## src/rtl/multicycle_control_if.sv

```systemverilog
// rtl/multicycle_control_if.sv - control bus between the instruction register/datapath and the multi-cycle control FSM
interface multicycle_control_if #(
  parameter int ALUOP_W = 3
);
  logic [5:0]         opcode;
  logic [5:0]         funct;
  logic               zero;
  logic               mem_ready;
  logic               PCWrite;
  logic               IorD;
  logic               IRWrite;
  logic               MemRead;
  logic               MemWrite;
  logic               RegWrite;
  logic               RegDst;
  logic               MemtoReg;
  logic               ALUSrcA;
  logic [1:0]         ALUSrcB;
  logic [1:0]         PCSource;
  logic [ALUOP_W-1:0] ALUOp;
  logic               instr_done;
  logic               illegal;
  logic [3:0]         state;

  modport master (
    input  opcode, funct, zero, mem_ready,
    output PCWrite, IorD, IRWrite, MemRead, MemWrite, RegWrite, RegDst, MemtoReg,
           ALUSrcA, ALUSrcB, PCSource, ALUOp, instr_done, illegal, state
  );

  modport slave (
    output opcode, funct, zero, mem_ready,
    input  PCWrite, IorD, IRWrite, MemRead, MemWrite, RegWrite, RegDst, MemtoReg,
           ALUSrcA, ALUSrcB, PCSource, ALUOp, instr_done, illegal, state
  );
endinterface

```

## src/rtl/multicycle_control.sv

```systemverilog
// rtl/multicycle_control.sv - multi-cycle MIPS main control FSM with memory ready handshake
module multicycle_control #(
  parameter int ALUOP_W       = 3,
  parameter bit MEM_HANDSHAKE = 1'b1
) (
  input  logic                  clk,
  input  logic                  reset,
  multicycle_control_if.master  bus
);

  typedef enum logic [3:0] {
    S_FETCH  = 4'd0,
    S_DECODE = 4'd1,
    S_MEMADR = 4'd2,
    S_MEMRD  = 4'd3,
    S_MEMWB  = 4'd4,
    S_MEMWR  = 4'd5,
    S_EXEC   = 4'd6,
    S_ALUWB  = 4'd7,
    S_BRANCH = 4'd8,
    S_ADDIEX = 4'd9,
    S_ADDIWB = 4'd10,
    S_JUMP   = 4'd11
  } state_t;

  localparam logic [5:0] OP_RTYPE = 6'b000000;
  localparam logic [5:0] OP_LW    = 6'b100011;
  localparam logic [5:0] OP_SW    = 6'b101011;
  localparam logic [5:0] OP_ADDI  = 6'b001000;
  localparam logic [5:0] OP_BEQ   = 6'b000100;
  localparam logic [5:0] OP_BNE   = 6'b000101;
  localparam logic [5:0] OP_J     = 6'b000010;

  localparam logic [5:0] FN_ADD = 6'b100000;
  localparam logic [5:0] FN_SUB = 6'b100010;
  localparam logic [5:0] FN_AND = 6'b100100;
  localparam logic [5:0] FN_OR  = 6'b100101;
  localparam logic [5:0] FN_SLT = 6'b101010;

  localparam logic [ALUOP_W-1:0] ALU_AND = ALUOP_W'(3'b000);
  localparam logic [ALUOP_W-1:0] ALU_OR  = ALUOP_W'(3'b001);
  localparam logic [ALUOP_W-1:0] ALU_ADD = ALUOP_W'(3'b010);
  localparam logic [ALUOP_W-1:0] ALU_SUB = ALUOP_W'(3'b110);
  localparam logic [ALUOP_W-1:0] ALU_SLT = ALUOP_W'(3'b111);

  state_t state_q, state_d;

  logic               rdy;
  logic [ALUOP_W-1:0] funct_alu;
  logic               pc_write, iord, ir_write, mem_read, mem_write, reg_write;
  logic               reg_dst, memto_reg, alu_src_a, done, ill;
  logic [1:0]         alu_src_b, pc_source;
  logic [ALUOP_W-1:0] alu_op;

  // Without the handshake every memory access is treated as completing at once.
  assign rdy = MEM_HANDSHAKE ? bus.mem_ready : 1'b1;

  always_ff @(posedge clk) begin
    if (reset) state_q <= S_FETCH;
    else       state_q <= state_d;
  end

  always_comb begin
    funct_alu = ALU_ADD;
    case (bus.funct)
      FN_ADD:  funct_alu = ALU_ADD;
      FN_SUB:  funct_alu = ALU_SUB;
      FN_AND:  funct_alu = ALU_AND;
      FN_OR:   funct_alu = ALU_OR;
      FN_SLT:  funct_alu = ALU_SLT;
      default: funct_alu = ALU_ADD;
    endcase
  end

  always_comb begin
    state_d   = S_FETCH;
    pc_write  = 1'b0;
    iord      = 1'b0;
    ir_write  = 1'b0;
    mem_read  = 1'b0;
    mem_write = 1'b0;
    reg_write = 1'b0;
    reg_dst   = 1'b0;
    memto_reg = 1'b0;
    alu_src_a = 1'b0;
    alu_src_b = 2'b00;
    pc_source = 2'b00;
    alu_op    = ALU_ADD;
    done      = 1'b0;
    ill       = 1'b0;
    case (state_q)
      S_FETCH: begin
        mem_read  = 1'b1;
        alu_src_b = 2'b01;
        ir_write  = rdy;
        pc_write  = rdy;
        state_d   = rdy ? S_DECODE : S_FETCH;
      end
      S_DECODE: begin
        alu_src_b = 2'b11;
        case (bus.opcode)
          OP_RTYPE:      state_d = S_EXEC;
          OP_LW, OP_SW:  state_d = S_MEMADR;
          OP_ADDI:       state_d = S_ADDIEX;
          OP_BEQ, OP_BNE: state_d = S_BRANCH;
          OP_J:          state_d = S_JUMP;
          default: begin
            state_d = S_FETCH;
            ill     = 1'b1;
            done    = 1'b1;
          end
        endcase
      end
      S_MEMADR: begin
        alu_src_a = 1'b1;
        alu_src_b = 2'b10;
        state_d   = (bus.opcode == OP_SW) ? S_MEMWR : S_MEMRD;
      end
      S_MEMRD: begin
        mem_read = 1'b1;
        iord     = 1'b1;
        state_d  = rdy ? S_MEMWB : S_MEMRD;
      end
      S_MEMWB: begin
        memto_reg = 1'b1;
        reg_write = 1'b1;
        done      = 1'b1;
      end
      S_MEMWR: begin
        mem_write = 1'b1;
        iord      = 1'b1;
        done      = rdy;
        state_d   = rdy ? S_FETCH : S_MEMWR;
      end
      S_EXEC: begin
        alu_src_a = 1'b1;
        alu_op    = funct_alu;
        state_d   = S_ALUWB;
      end
      S_ALUWB: begin
        reg_dst   = 1'b1;
        reg_write = 1'b1;
        done      = 1'b1;
      end
      S_BRANCH: begin
        alu_src_a = 1'b1;
        alu_op    = ALU_SUB;
        pc_source = 2'b01;
        pc_write  = (bus.opcode == OP_BNE) ? ~bus.zero : bus.zero;
        done      = 1'b1;
      end
      S_ADDIEX: begin
        alu_src_a = 1'b1;
        alu_src_b = 2'b10;
        state_d   = S_ADDIWB;
      end
      S_ADDIWB: begin
        reg_write = 1'b1;
        done      = 1'b1;
      end
      S_JUMP: begin
        pc_source = 2'b10;
        pc_write  = 1'b1;
        done      = 1'b1;
      end
      default: alu_op = '0;
    endcase
  end

  // Reset masks every output combinationally so an in-flight store is cut off in the same cycle.
  assign bus.PCWrite    = pc_write  & ~reset;
  assign bus.IorD       = iord      & ~reset;
  assign bus.IRWrite    = ir_write  & ~reset;
  assign bus.MemRead    = mem_read  & ~reset;
  assign bus.MemWrite   = mem_write & ~reset;
  assign bus.RegWrite   = reg_write & ~reset;
  assign bus.RegDst     = reg_dst   & ~reset;
  assign bus.MemtoReg   = memto_reg & ~reset;
  assign bus.ALUSrcA    = alu_src_a & ~reset;
  assign bus.ALUSrcB    = reset ? 2'b00 : alu_src_b;
  assign bus.PCSource   = reset ? 2'b00 : pc_source;
  assign bus.ALUOp      = reset ? '0 : alu_op;
  assign bus.instr_done = done & ~reset;
  assign bus.illegal    = ill  & ~reset;
  assign bus.state      = reset ? 4'd0 : state_q;

endmodule

```

## src/flat_wrapper.sv

```systemverilog
// flat-port wrapper written by rule: the top's interface ports become plain ports
module multicycle_control_flat 
#(
  parameter int ALUOP_W       = 3,
  parameter bit MEM_HANDSHAKE = 1'b1
)
  (clk, reset, bus_opcode, bus_funct, bus_zero, bus_mem_ready, bus_PCWrite, bus_IorD, bus_IRWrite, bus_MemRead, bus_MemWrite, bus_RegWrite, bus_RegDst, bus_MemtoReg, bus_ALUSrcA, bus_ALUSrcB, bus_PCSource, bus_ALUOp, bus_instr_done, bus_illegal, bus_state);
  multicycle_control_if #(.ALUOP_W(ALUOP_W)) bus_i ();
  input  logic clk;
  input  logic reset;
  input wire logic [$bits(bus_i.opcode)-1:0] bus_opcode;
  input wire logic [$bits(bus_i.funct)-1:0] bus_funct;
  input wire logic [$bits(bus_i.zero)-1:0] bus_zero;
  input wire logic [$bits(bus_i.mem_ready)-1:0] bus_mem_ready;
  output wire logic [$bits(bus_i.PCWrite)-1:0] bus_PCWrite;
  output wire logic [$bits(bus_i.IorD)-1:0] bus_IorD;
  output wire logic [$bits(bus_i.IRWrite)-1:0] bus_IRWrite;
  output wire logic [$bits(bus_i.MemRead)-1:0] bus_MemRead;
  output wire logic [$bits(bus_i.MemWrite)-1:0] bus_MemWrite;
  output wire logic [$bits(bus_i.RegWrite)-1:0] bus_RegWrite;
  output wire logic [$bits(bus_i.RegDst)-1:0] bus_RegDst;
  output wire logic [$bits(bus_i.MemtoReg)-1:0] bus_MemtoReg;
  output wire logic [$bits(bus_i.ALUSrcA)-1:0] bus_ALUSrcA;
  output wire logic [$bits(bus_i.ALUSrcB)-1:0] bus_ALUSrcB;
  output wire logic [$bits(bus_i.PCSource)-1:0] bus_PCSource;
  output wire logic [$bits(bus_i.ALUOp)-1:0] bus_ALUOp;
  output wire logic [$bits(bus_i.instr_done)-1:0] bus_instr_done;
  output wire logic [$bits(bus_i.illegal)-1:0] bus_illegal;
  output wire logic [$bits(bus_i.state)-1:0] bus_state;
  assign bus_i.opcode = bus_opcode;
  assign bus_i.funct = bus_funct;
  assign bus_i.zero = bus_zero;
  assign bus_i.mem_ready = bus_mem_ready;
  assign bus_PCWrite = bus_i.PCWrite;
  assign bus_IorD = bus_i.IorD;
  assign bus_IRWrite = bus_i.IRWrite;
  assign bus_MemRead = bus_i.MemRead;
  assign bus_MemWrite = bus_i.MemWrite;
  assign bus_RegWrite = bus_i.RegWrite;
  assign bus_RegDst = bus_i.RegDst;
  assign bus_MemtoReg = bus_i.MemtoReg;
  assign bus_ALUSrcA = bus_i.ALUSrcA;
  assign bus_ALUSrcB = bus_i.ALUSrcB;
  assign bus_PCSource = bus_i.PCSource;
  assign bus_ALUOp = bus_i.ALUOp;
  assign bus_instr_done = bus_i.instr_done;
  assign bus_illegal = bus_i.illegal;
  assign bus_state = bus_i.state;
  multicycle_control #(.ALUOP_W(ALUOP_W), .MEM_HANDSHAKE(MEM_HANDSHAKE)) u_core (.clk(clk), .reset(reset), .bus(bus_i));
endmodule
```

## config.mk

```make
export PLATFORM = asap7
export DESIGN_NAME = multicycle_control_flat
export DESIGN_NICKNAME = d
export VERILOG_FILES = /design/src/rtl/multicycle_control_if.sv /design/src/rtl/multicycle_control.sv /design/src/flat_wrapper.sv
export SDC_FILE = /design/constraint.sdc
export NUM_CORES = 1
export LEC_CHECK = 0
export ABC_AREA = 1
export ABC_CLOCK_PERIOD_IN_PS = 300
export BUFFER_PORTS_ARGS = -buffer_cell BUFx2_ASAP7_75t_R
export CAP_MARGIN = 25
export CORE_UTILIZATION = 53
export CORNER = TC
export CTS_CLUSTER_DIAMETER = 30
export DETAILED_ROUTE_END_ITERATION = 16
export PLACE_DENSITY = 0.82
export SLEW_MARGIN = 10
export SYNTH_ARGS = -nofsm -noshare
export SYNTH_HDL_FRONTEND = slang
export SYNTH_SLANG_ARGS = --single-unit
```

## constraint.sdc

```tcl
# times in ps, capacitances in fF
create_clock -name clk -period 300 [get_ports clk]
set_clock_uncertainty 20 [all_clocks]
set_input_delay 45 -clock clk [delete_from_list [all_inputs] [get_ports clk]]
set_output_delay 45 -clock clk [all_outputs]
set_load 0.5 [all_outputs]
```

==> impl_metrics.ini, run 1 <==
[placement]
dpl_worst_slack_ps = 16.04
place_hpwl_um = 263.6
placed_cell_area_um2 = 18.81
io_buffers = 37
post-place-cells = 224
finalWeightedCongestion = 0.4932

[cells_and_area]
multiInputGateArea_um2 = 12.04
largest_reg_flops = 4
design.final.nets = 226
post_layout_nonfiller_instances = 246
reg.largest.list = u_core.state_q: 4 flops
layout_common_cells = BUFx2, NOR2x1, BUFx3
largest_register = u_core.state_q
flow.area_growth_from_synthesis_pct = 37.77
final_common_cell = BUFx2
layout.filler_cells = 154
antenna_cells = 0
regArea_um2 = 1.210
utilization = 0.7815
design_area_um2 = 21.43
fraction_of_layout_instances_using_a_drive_strength_above_1 = 0.5144

[die]
die_w_um = 7.417
top_level_pins = 38
dieArea_um2 = 55.01
chipHeight_um = 7.417
start_util = 0.5673
placement_rows = 19
placeableCoreArea_um2 = 27.43

[sta]
layout_worst_path_cycle_share = 1.042
setup_repair_after_global_routing_missed_its_margin = true
slew_headroom = 0.7789
report.final.slew_viol_count = 0
timing.setup.tns_ps = -44.20
worst_slack_ps = -12.56
setup-violations-final = 7
fmax_mhz = 3199
final-hold-violation-count = 0
finalHoldWorstSlack_ps = 37.95
tightestPinTransition_ps = 70.74
min_cycle_time_layout_ps = 312.6

[worst_setup_path]
timing.rr.end = u_core.state_q[0]$_SDFF_PP0_
regToRegSetupSlack_ps = 36
r2r.worst_path.cells = 10
arrival_ps = 248
cp_slowest_cell = DFFHQNx2
crit_fanout = 4
critical_path_class = register to output pin
startpoint_type = register
critical_path.reg2reg.startpoint = u_core.state_q[0]$_SDFF_PP0_
worst_path_most_repeated_cell = NAND2x2
worstPathCellList = BUFx6f -> NAND2x2 -> INVx3 -> NAND2x2 -> AOI21x1 -> NOR2x1 -> NAND2x2 -> BUFx3
timing.critical_path.slowest_cell_delay_ps = 74
end_kind = output pin
critical_path_required_ps = 235

[routing]
m3_wirelength_um = 181
drt-pass1-iter-count = 2
drt_first_iter_violations = 28
vias_after_detailed_routing = 1365
wl_m2_um = 119
detail-route-antenna-nets = 0
routedWlPerCell_um = 1.419
drc = 0
avgViaCountPerCell = 5.549
m4RoutedLength_um = 32
drt_wl_total_um = 349

[clock_network]
clkTransAtPathRegs_ps = 11
number_of_buffers_between_clock_root_and_the_deepest_sink = 2
cts_tree = done
numCtsBuffers = 3
cts_num_sinks = 4
clkLatencyLatePin_ps = 35
h-tree-depth = 1
hold_buffers = 0
cts_root_buf = BUFx2

[synth]
syn-mean-instance-area_um2 = 0.1030
syn_nets = 167
yosys.area.top_type = NOR2x1
synth_cells = 151
synth_warnings = 1
synth_cell_type_count = 29
synth-seq-area-share = 0.07498
mappedNetlistArea_um2 = 15.56
dominant_combinational_cell_family_by_area_after_synthesis = simple AND/OR/NAND/NOR gates
synth_seq_cells = 4
synth_simple_gate_area_frac = 0.5276
synth_xor_xnor_area_share = 0
synthesized_area_fraction_occupied_by_ao_oa_aoi_and_oai_cells = 0.2240
synth_fa_ha_area_frac = 0
synth-async-reset-ratio = 0
yosys-top-cells-area = NOR2x1, NAND2x1, AOI21x1, NAND2x2, DFFHQNx1
ys_dominant_reg_cell = DFFHQNx1
synthDominantCellAreaShare = 0.1518

[worst_hold_path]
hold-path-cell-count = 3
min_delay_worst_endpoint = u_core.state_q[2]$_SDFF_PP0_
worstHoldPathType = input port to register
hold_path_startpoint = bus_mem_ready

[grt]
gr-total-overflow = 0
grtUsageTotal = 0.07698
grt_pass1_wl_um = 568
grt_max_degree = 10
first_global_vias = 1356

[power_and_ir_drop]
cellLeakagePower_nw = 23.38
vdd_drop_max_v = 0.002464
report.power.total_mw = 0.06973
power.density_cell_area_nw_per_um2 = 3253

[outcome]
violations = setup timing
outcome = complete, but fails checks

[run]
cap_violations = 0
## worst max-delay path, delay by kind of cell, from the launching register on
| family | cells | cell delay [ps] |
|---|---|---|
| AO/OA/AOI/OAI | 1 | 13 |
| flip-flops | 1 | 74 |
| buffers and inverters | 3 | 61 |
| AND/OR/NAND/NOR | 4 | 62 |
## layout make-up
class	count	share of cell area
clock buffer	3	0.01020
inverter	31	0.07959
multi-input combinational	109	0.5619
sequential	4	0.05646
tap	38	0.05170
timing repair buffer	61	0.2401
## worst max-delay path by stage
stage                                       startpoint             end  slack [ps]  cells past startpoint
after CTS                 u_core.state_q[0]$_SDFF_PP0_  bus_instr_done          -9                      8
after global placement    u_core.state_q[0]$_SDFF_PP0_  bus_instr_done          18                      8
after global routing      u_core.state_q[3]$_SDFF_PP0_  bus_instr_done         -19                      7
final                     u_core.state_q[0]$_SDFF_PP0_  bus_instr_done         -13                      8
after floorplan           u_core.state_q[3]$_SDFF_PP0_  bus_instr_done          51                      7
after detailed placement  u_core.state_q[0]$_SDFF_PP0_  bus_instr_done          16                      8
## power breakdown
group	leakage [nW]	internal, mW	switching [mW]	total, mW
Sequential	1.04	0.0166	0.000818	0.0175
Clock	0.205	0.0101	0.00644	0.0165
Combinational	22.1	0.0157	0.0201	0.0358
## Yosys cell counts (2+ instances only)
| cell type | instances |
|---|---|
| NAND2x1 | 19 |
| DFFHQNx1 | 4 |
| NAND2x2 | 9 |
| BUFx12f | 2 |
| INVx2 | 4 |
| NOR2x2 | 6 |
| AO21x2 | 2 |
| OAI21x1 | 6 |
| AND2x2 | 3 |
| NAND3x1 | 3 |
| NOR2x1 | 27 |
| AO21x1 | 3 |
| AND4x1 | 5 |
| AND3x1 | 3 |
| INVx3 | 3 |
| INVx1 | 22 |
| INVx6 | 2 |
| BUFx2 | 2 |
| AOI21x1 | 14 |
| OR3x1 | 2 |
| BUFx6f | 2 |
## logic make-up after synthesis
group | after synthesis
flops | 4
buf+inv | 38
compound gates | 30
simple gates | 79
## layer usage
metal	track usage	share of wire	vias to the layer above
M1	-	-	582
M2	0.1503	0.34	697
M3	0.1647	0.52	67
M4	0.02101	0.092	19
M5	0.03622	0.046	0
M6	0	0	0
M7	0	0	-
## timing repair
action,4_1_cts,5_1_grt
hold endpoints to repair,0,0
gates resized for setup,16,8
setup buffers,12,7
pin swaps,22,9
setup endpoints to repair,8,9
No activity file was read; power rests on OpenSTA's default activity.
==> inputs of run 2 (changes only) <==
--- a/config.mk
+++ b/config.mk
@@ -9,11 +9,12 @@
 export ABC_CLOCK_PERIOD_IN_PS = 300
 export BUFFER_PORTS_ARGS = -buffer_cell BUFx2_ASAP7_75t_R
 export CAP_MARGIN = 25
-export CORE_UTILIZATION = 53
+export CORE_UTILIZATION = 54
 export CORNER = TC
+export CTS_BUF_LIST = BUFx8_ASAP7_75t_R
 export CTS_CLUSTER_DIAMETER = 30
 export DETAILED_ROUTE_END_ITERATION = 16
-export PLACE_DENSITY = 0.82
+export PLACE_DENSITY = 0.84
 export SLEW_MARGIN = 10
 export SYNTH_ARGS = -nofsm -noshare
 export SYNTH_HDL_FRONTEND = slang
==> impl_metrics.ini, run 2 (same netlist as run 1, synthesis figures left out) <==
[outcome]
outcome = complete, but fails checks
violations = setup timing

[placement]
place_hpwl_um = 280
dpl_worst_slack_ps = 13.86
finalWeightedCongestion = 0.5190
io_buffers = 37

[clock_network]
cts_num_sinks = 4
clkLatencyLatePin_ps = 40
cts_tree = done
cts_root_buf = BUFx8
clkTransAtPathRegs_ps = 9
h-tree-depth = 1
hold_buffers = 0
numCtsBuffers = 3
number_of_buffers_between_clock_root_and_the_deepest_sink = 2

[die]
top_level_pins = 38
die_w_um = 7.367
placement_rows = 19
chipHeight_um = 7.367
start_util = 0.5730
dieArea_um2 = 54.27
placeableCoreArea_um2 = 27.15

[worst_setup_path]
r2r.worst_path.cells = 10
arrival_ps = 256
end_kind = output pin
crit_fanout = 4
startpoint_type = register
critical_path_required_ps = 235
critical_path.reg2reg.startpoint = u_core.state_q[0]$_SDFF_PP0_
cp_slowest_cell = DFFHQNx2
timing.rr.end = u_core.state_q[0]$_SDFF_PP0_
timing.critical_path.slowest_cell_delay_ps = 78
worstPathCellList = NAND2x2 -> NOR3x1 -> NAND2x1 -> NOR2x1 -> NAND2x1 -> NAND2x2 -> BUFx3
critical_path_class = register to output pin
regToRegSetupSlack_ps = 29

[cells_and_area]
layout_common_cells = BUFx2, NOR2x1, INVx1, BUFx3, NAND2x1
utilization = 0.7777
design.final.nets = 221
fraction_of_layout_instances_using_a_drive_strength_above_1 = 0.4778
flow.area_growth_from_synthesis_pct = 35.71
reg.largest.list = u_core.state_q: 4 flops
antenna_cells = 0
final_common_cell = BUFx2
largest_reg_flops = 4
largest_register = u_core.state_q

[power_and_ir_drop]
vdd_drop_max_v = 0.003525
power.density_cell_area_nw_per_um2 = 4427
cellLeakagePower_nw = 22.58

[sta]
timing.setup.tns_ps = -107.4
tightestPinTransition_ps = 54.29
layout_worst_path_cycle_share = 1.070
worst_slack_ps = -20.92
min_cycle_time_layout_ps = 320.9
final-hold-violation-count = 0
fmax_mhz = 3116
slew_headroom = 0.8303
setup_repair_after_global_routing_missed_its_margin = true
report.final.slew_viol_count = 0
setup-violations-final = 8

[grt]
first_global_vias = 1345
grtUsageTotal = 0.08153
global_route.usage.m3 = 0.1867
grt.m4_usage = 0.02496
globalRoutem2Util = 0.1492
gr-max-usage-layer = M3
gr-total-overflow = 0
grt_pass1_wl_um = 554
grt_max_degree = 10

[routing]
drt_wl_total_um = 348
vias_after_detailed_routing = 1375
drt_first_iter_violations = 21
detail-route-antenna-nets = 0
drc = 0
avgViaCountPerCell = 5.705
routedWlPerCell_um = 1.444
drt-pass1-iter-count = 2

[worst_hold_path]
min_delay_worst_endpoint = u_core.state_q[2]$_SDFF_PP0_
hold_path_startpoint = bus_mem_ready
hold-path-cell-count = 3
worstHoldPathType = input port to register

[run]
cap_violations = 0
==> run 2: how the worst max path moves through the flow <==
stage | cells past startpoint | endpoint | start | slack, ps
after floorplan | 7 | bus_instr_done | u_core.state_q[3]$_SDFF_PP0_ | 51
after global placement | 7 | bus_instr_done | u_core.state_q[3]$_SDFF_PP0_ | 15
after detailed placement | 8 | bus_instr_done | u_core.state_q[3]$_SDFF_PP0_ | 14
after CTS | 8 | bus_instr_done | u_core.state_q[0]$_SDFF_PP0_ | -19
after global routing | 7 | bus_instr_done | u_core.state_q[3]$_SDFF_PP0_ | -28
final | 7 | bus_instr_done | u_core.state_q[3]$_SDFF_PP0_ | -21
==> run 2: area by class of cell <==
| class | count | area [µm²] |
|---|---|---|
| Inverter | 31 | 1.662 |
| Sequential cell | 4 | 1.196 |
| Fill cell | 149 | 6.036 |
| Timing Repair Buffer | 56 | 4.695 |
| Multi-Input combinational cell | 109 | 11.93 |
| Tap cell | 38 | 1.108 |
| Clock buffer | 3 | 0.5249 |
==> run 2: critical path, delay by kind of cell, from the launching register on <==
family	cells	cell delay (ps)
and+or+nand+nor	6	118
DFF	1	78
buffers and inverters	1	17
==> run 2: metrics by stage <==
stage / area (µm²) / hold slack, ps / instances / power (mW)
final: 21.11 / 32.80 / 241 / 0.09346
after global placement: 18.95 / 73.04 / 225 / 0.04781
after global routing: 21.11 / 34.75 / 241 / 0.09627
after detailed placement: 18.95 / 73.55 / 225 / 0.04823
after floorplan: 15.56 / 64.87 / 151 / 0.04002
after CTS: 20.76 / 30.44 / 237 / 0.09147
==> run 2: metal layers <==
metal / vias to the layer above / wire (µm)
M7: - / 0
M6: 0 / 0
M5: 0 / 18
M4: 23 / 29
M3: 70 / 187
M2: 710 / 112
M1: 572 / -
==> run 2: repair_timing <==
item | CTS | global route
setup buffers | 9 | 4
cloned | 0 | 0
pin swaps | 13 | 10
setup endpoints to repair | 9 | 9
resized for setup | 14 | 0
==> run 2: power breakdown <==
| group | switching [mW] | internal (mW) |
|---|---|---|
| combinational | 0.0198 | 0.0152 |
| clock | 0.00761 | 0.0336 |
| sequential | 0.000686 | 0.0166 |
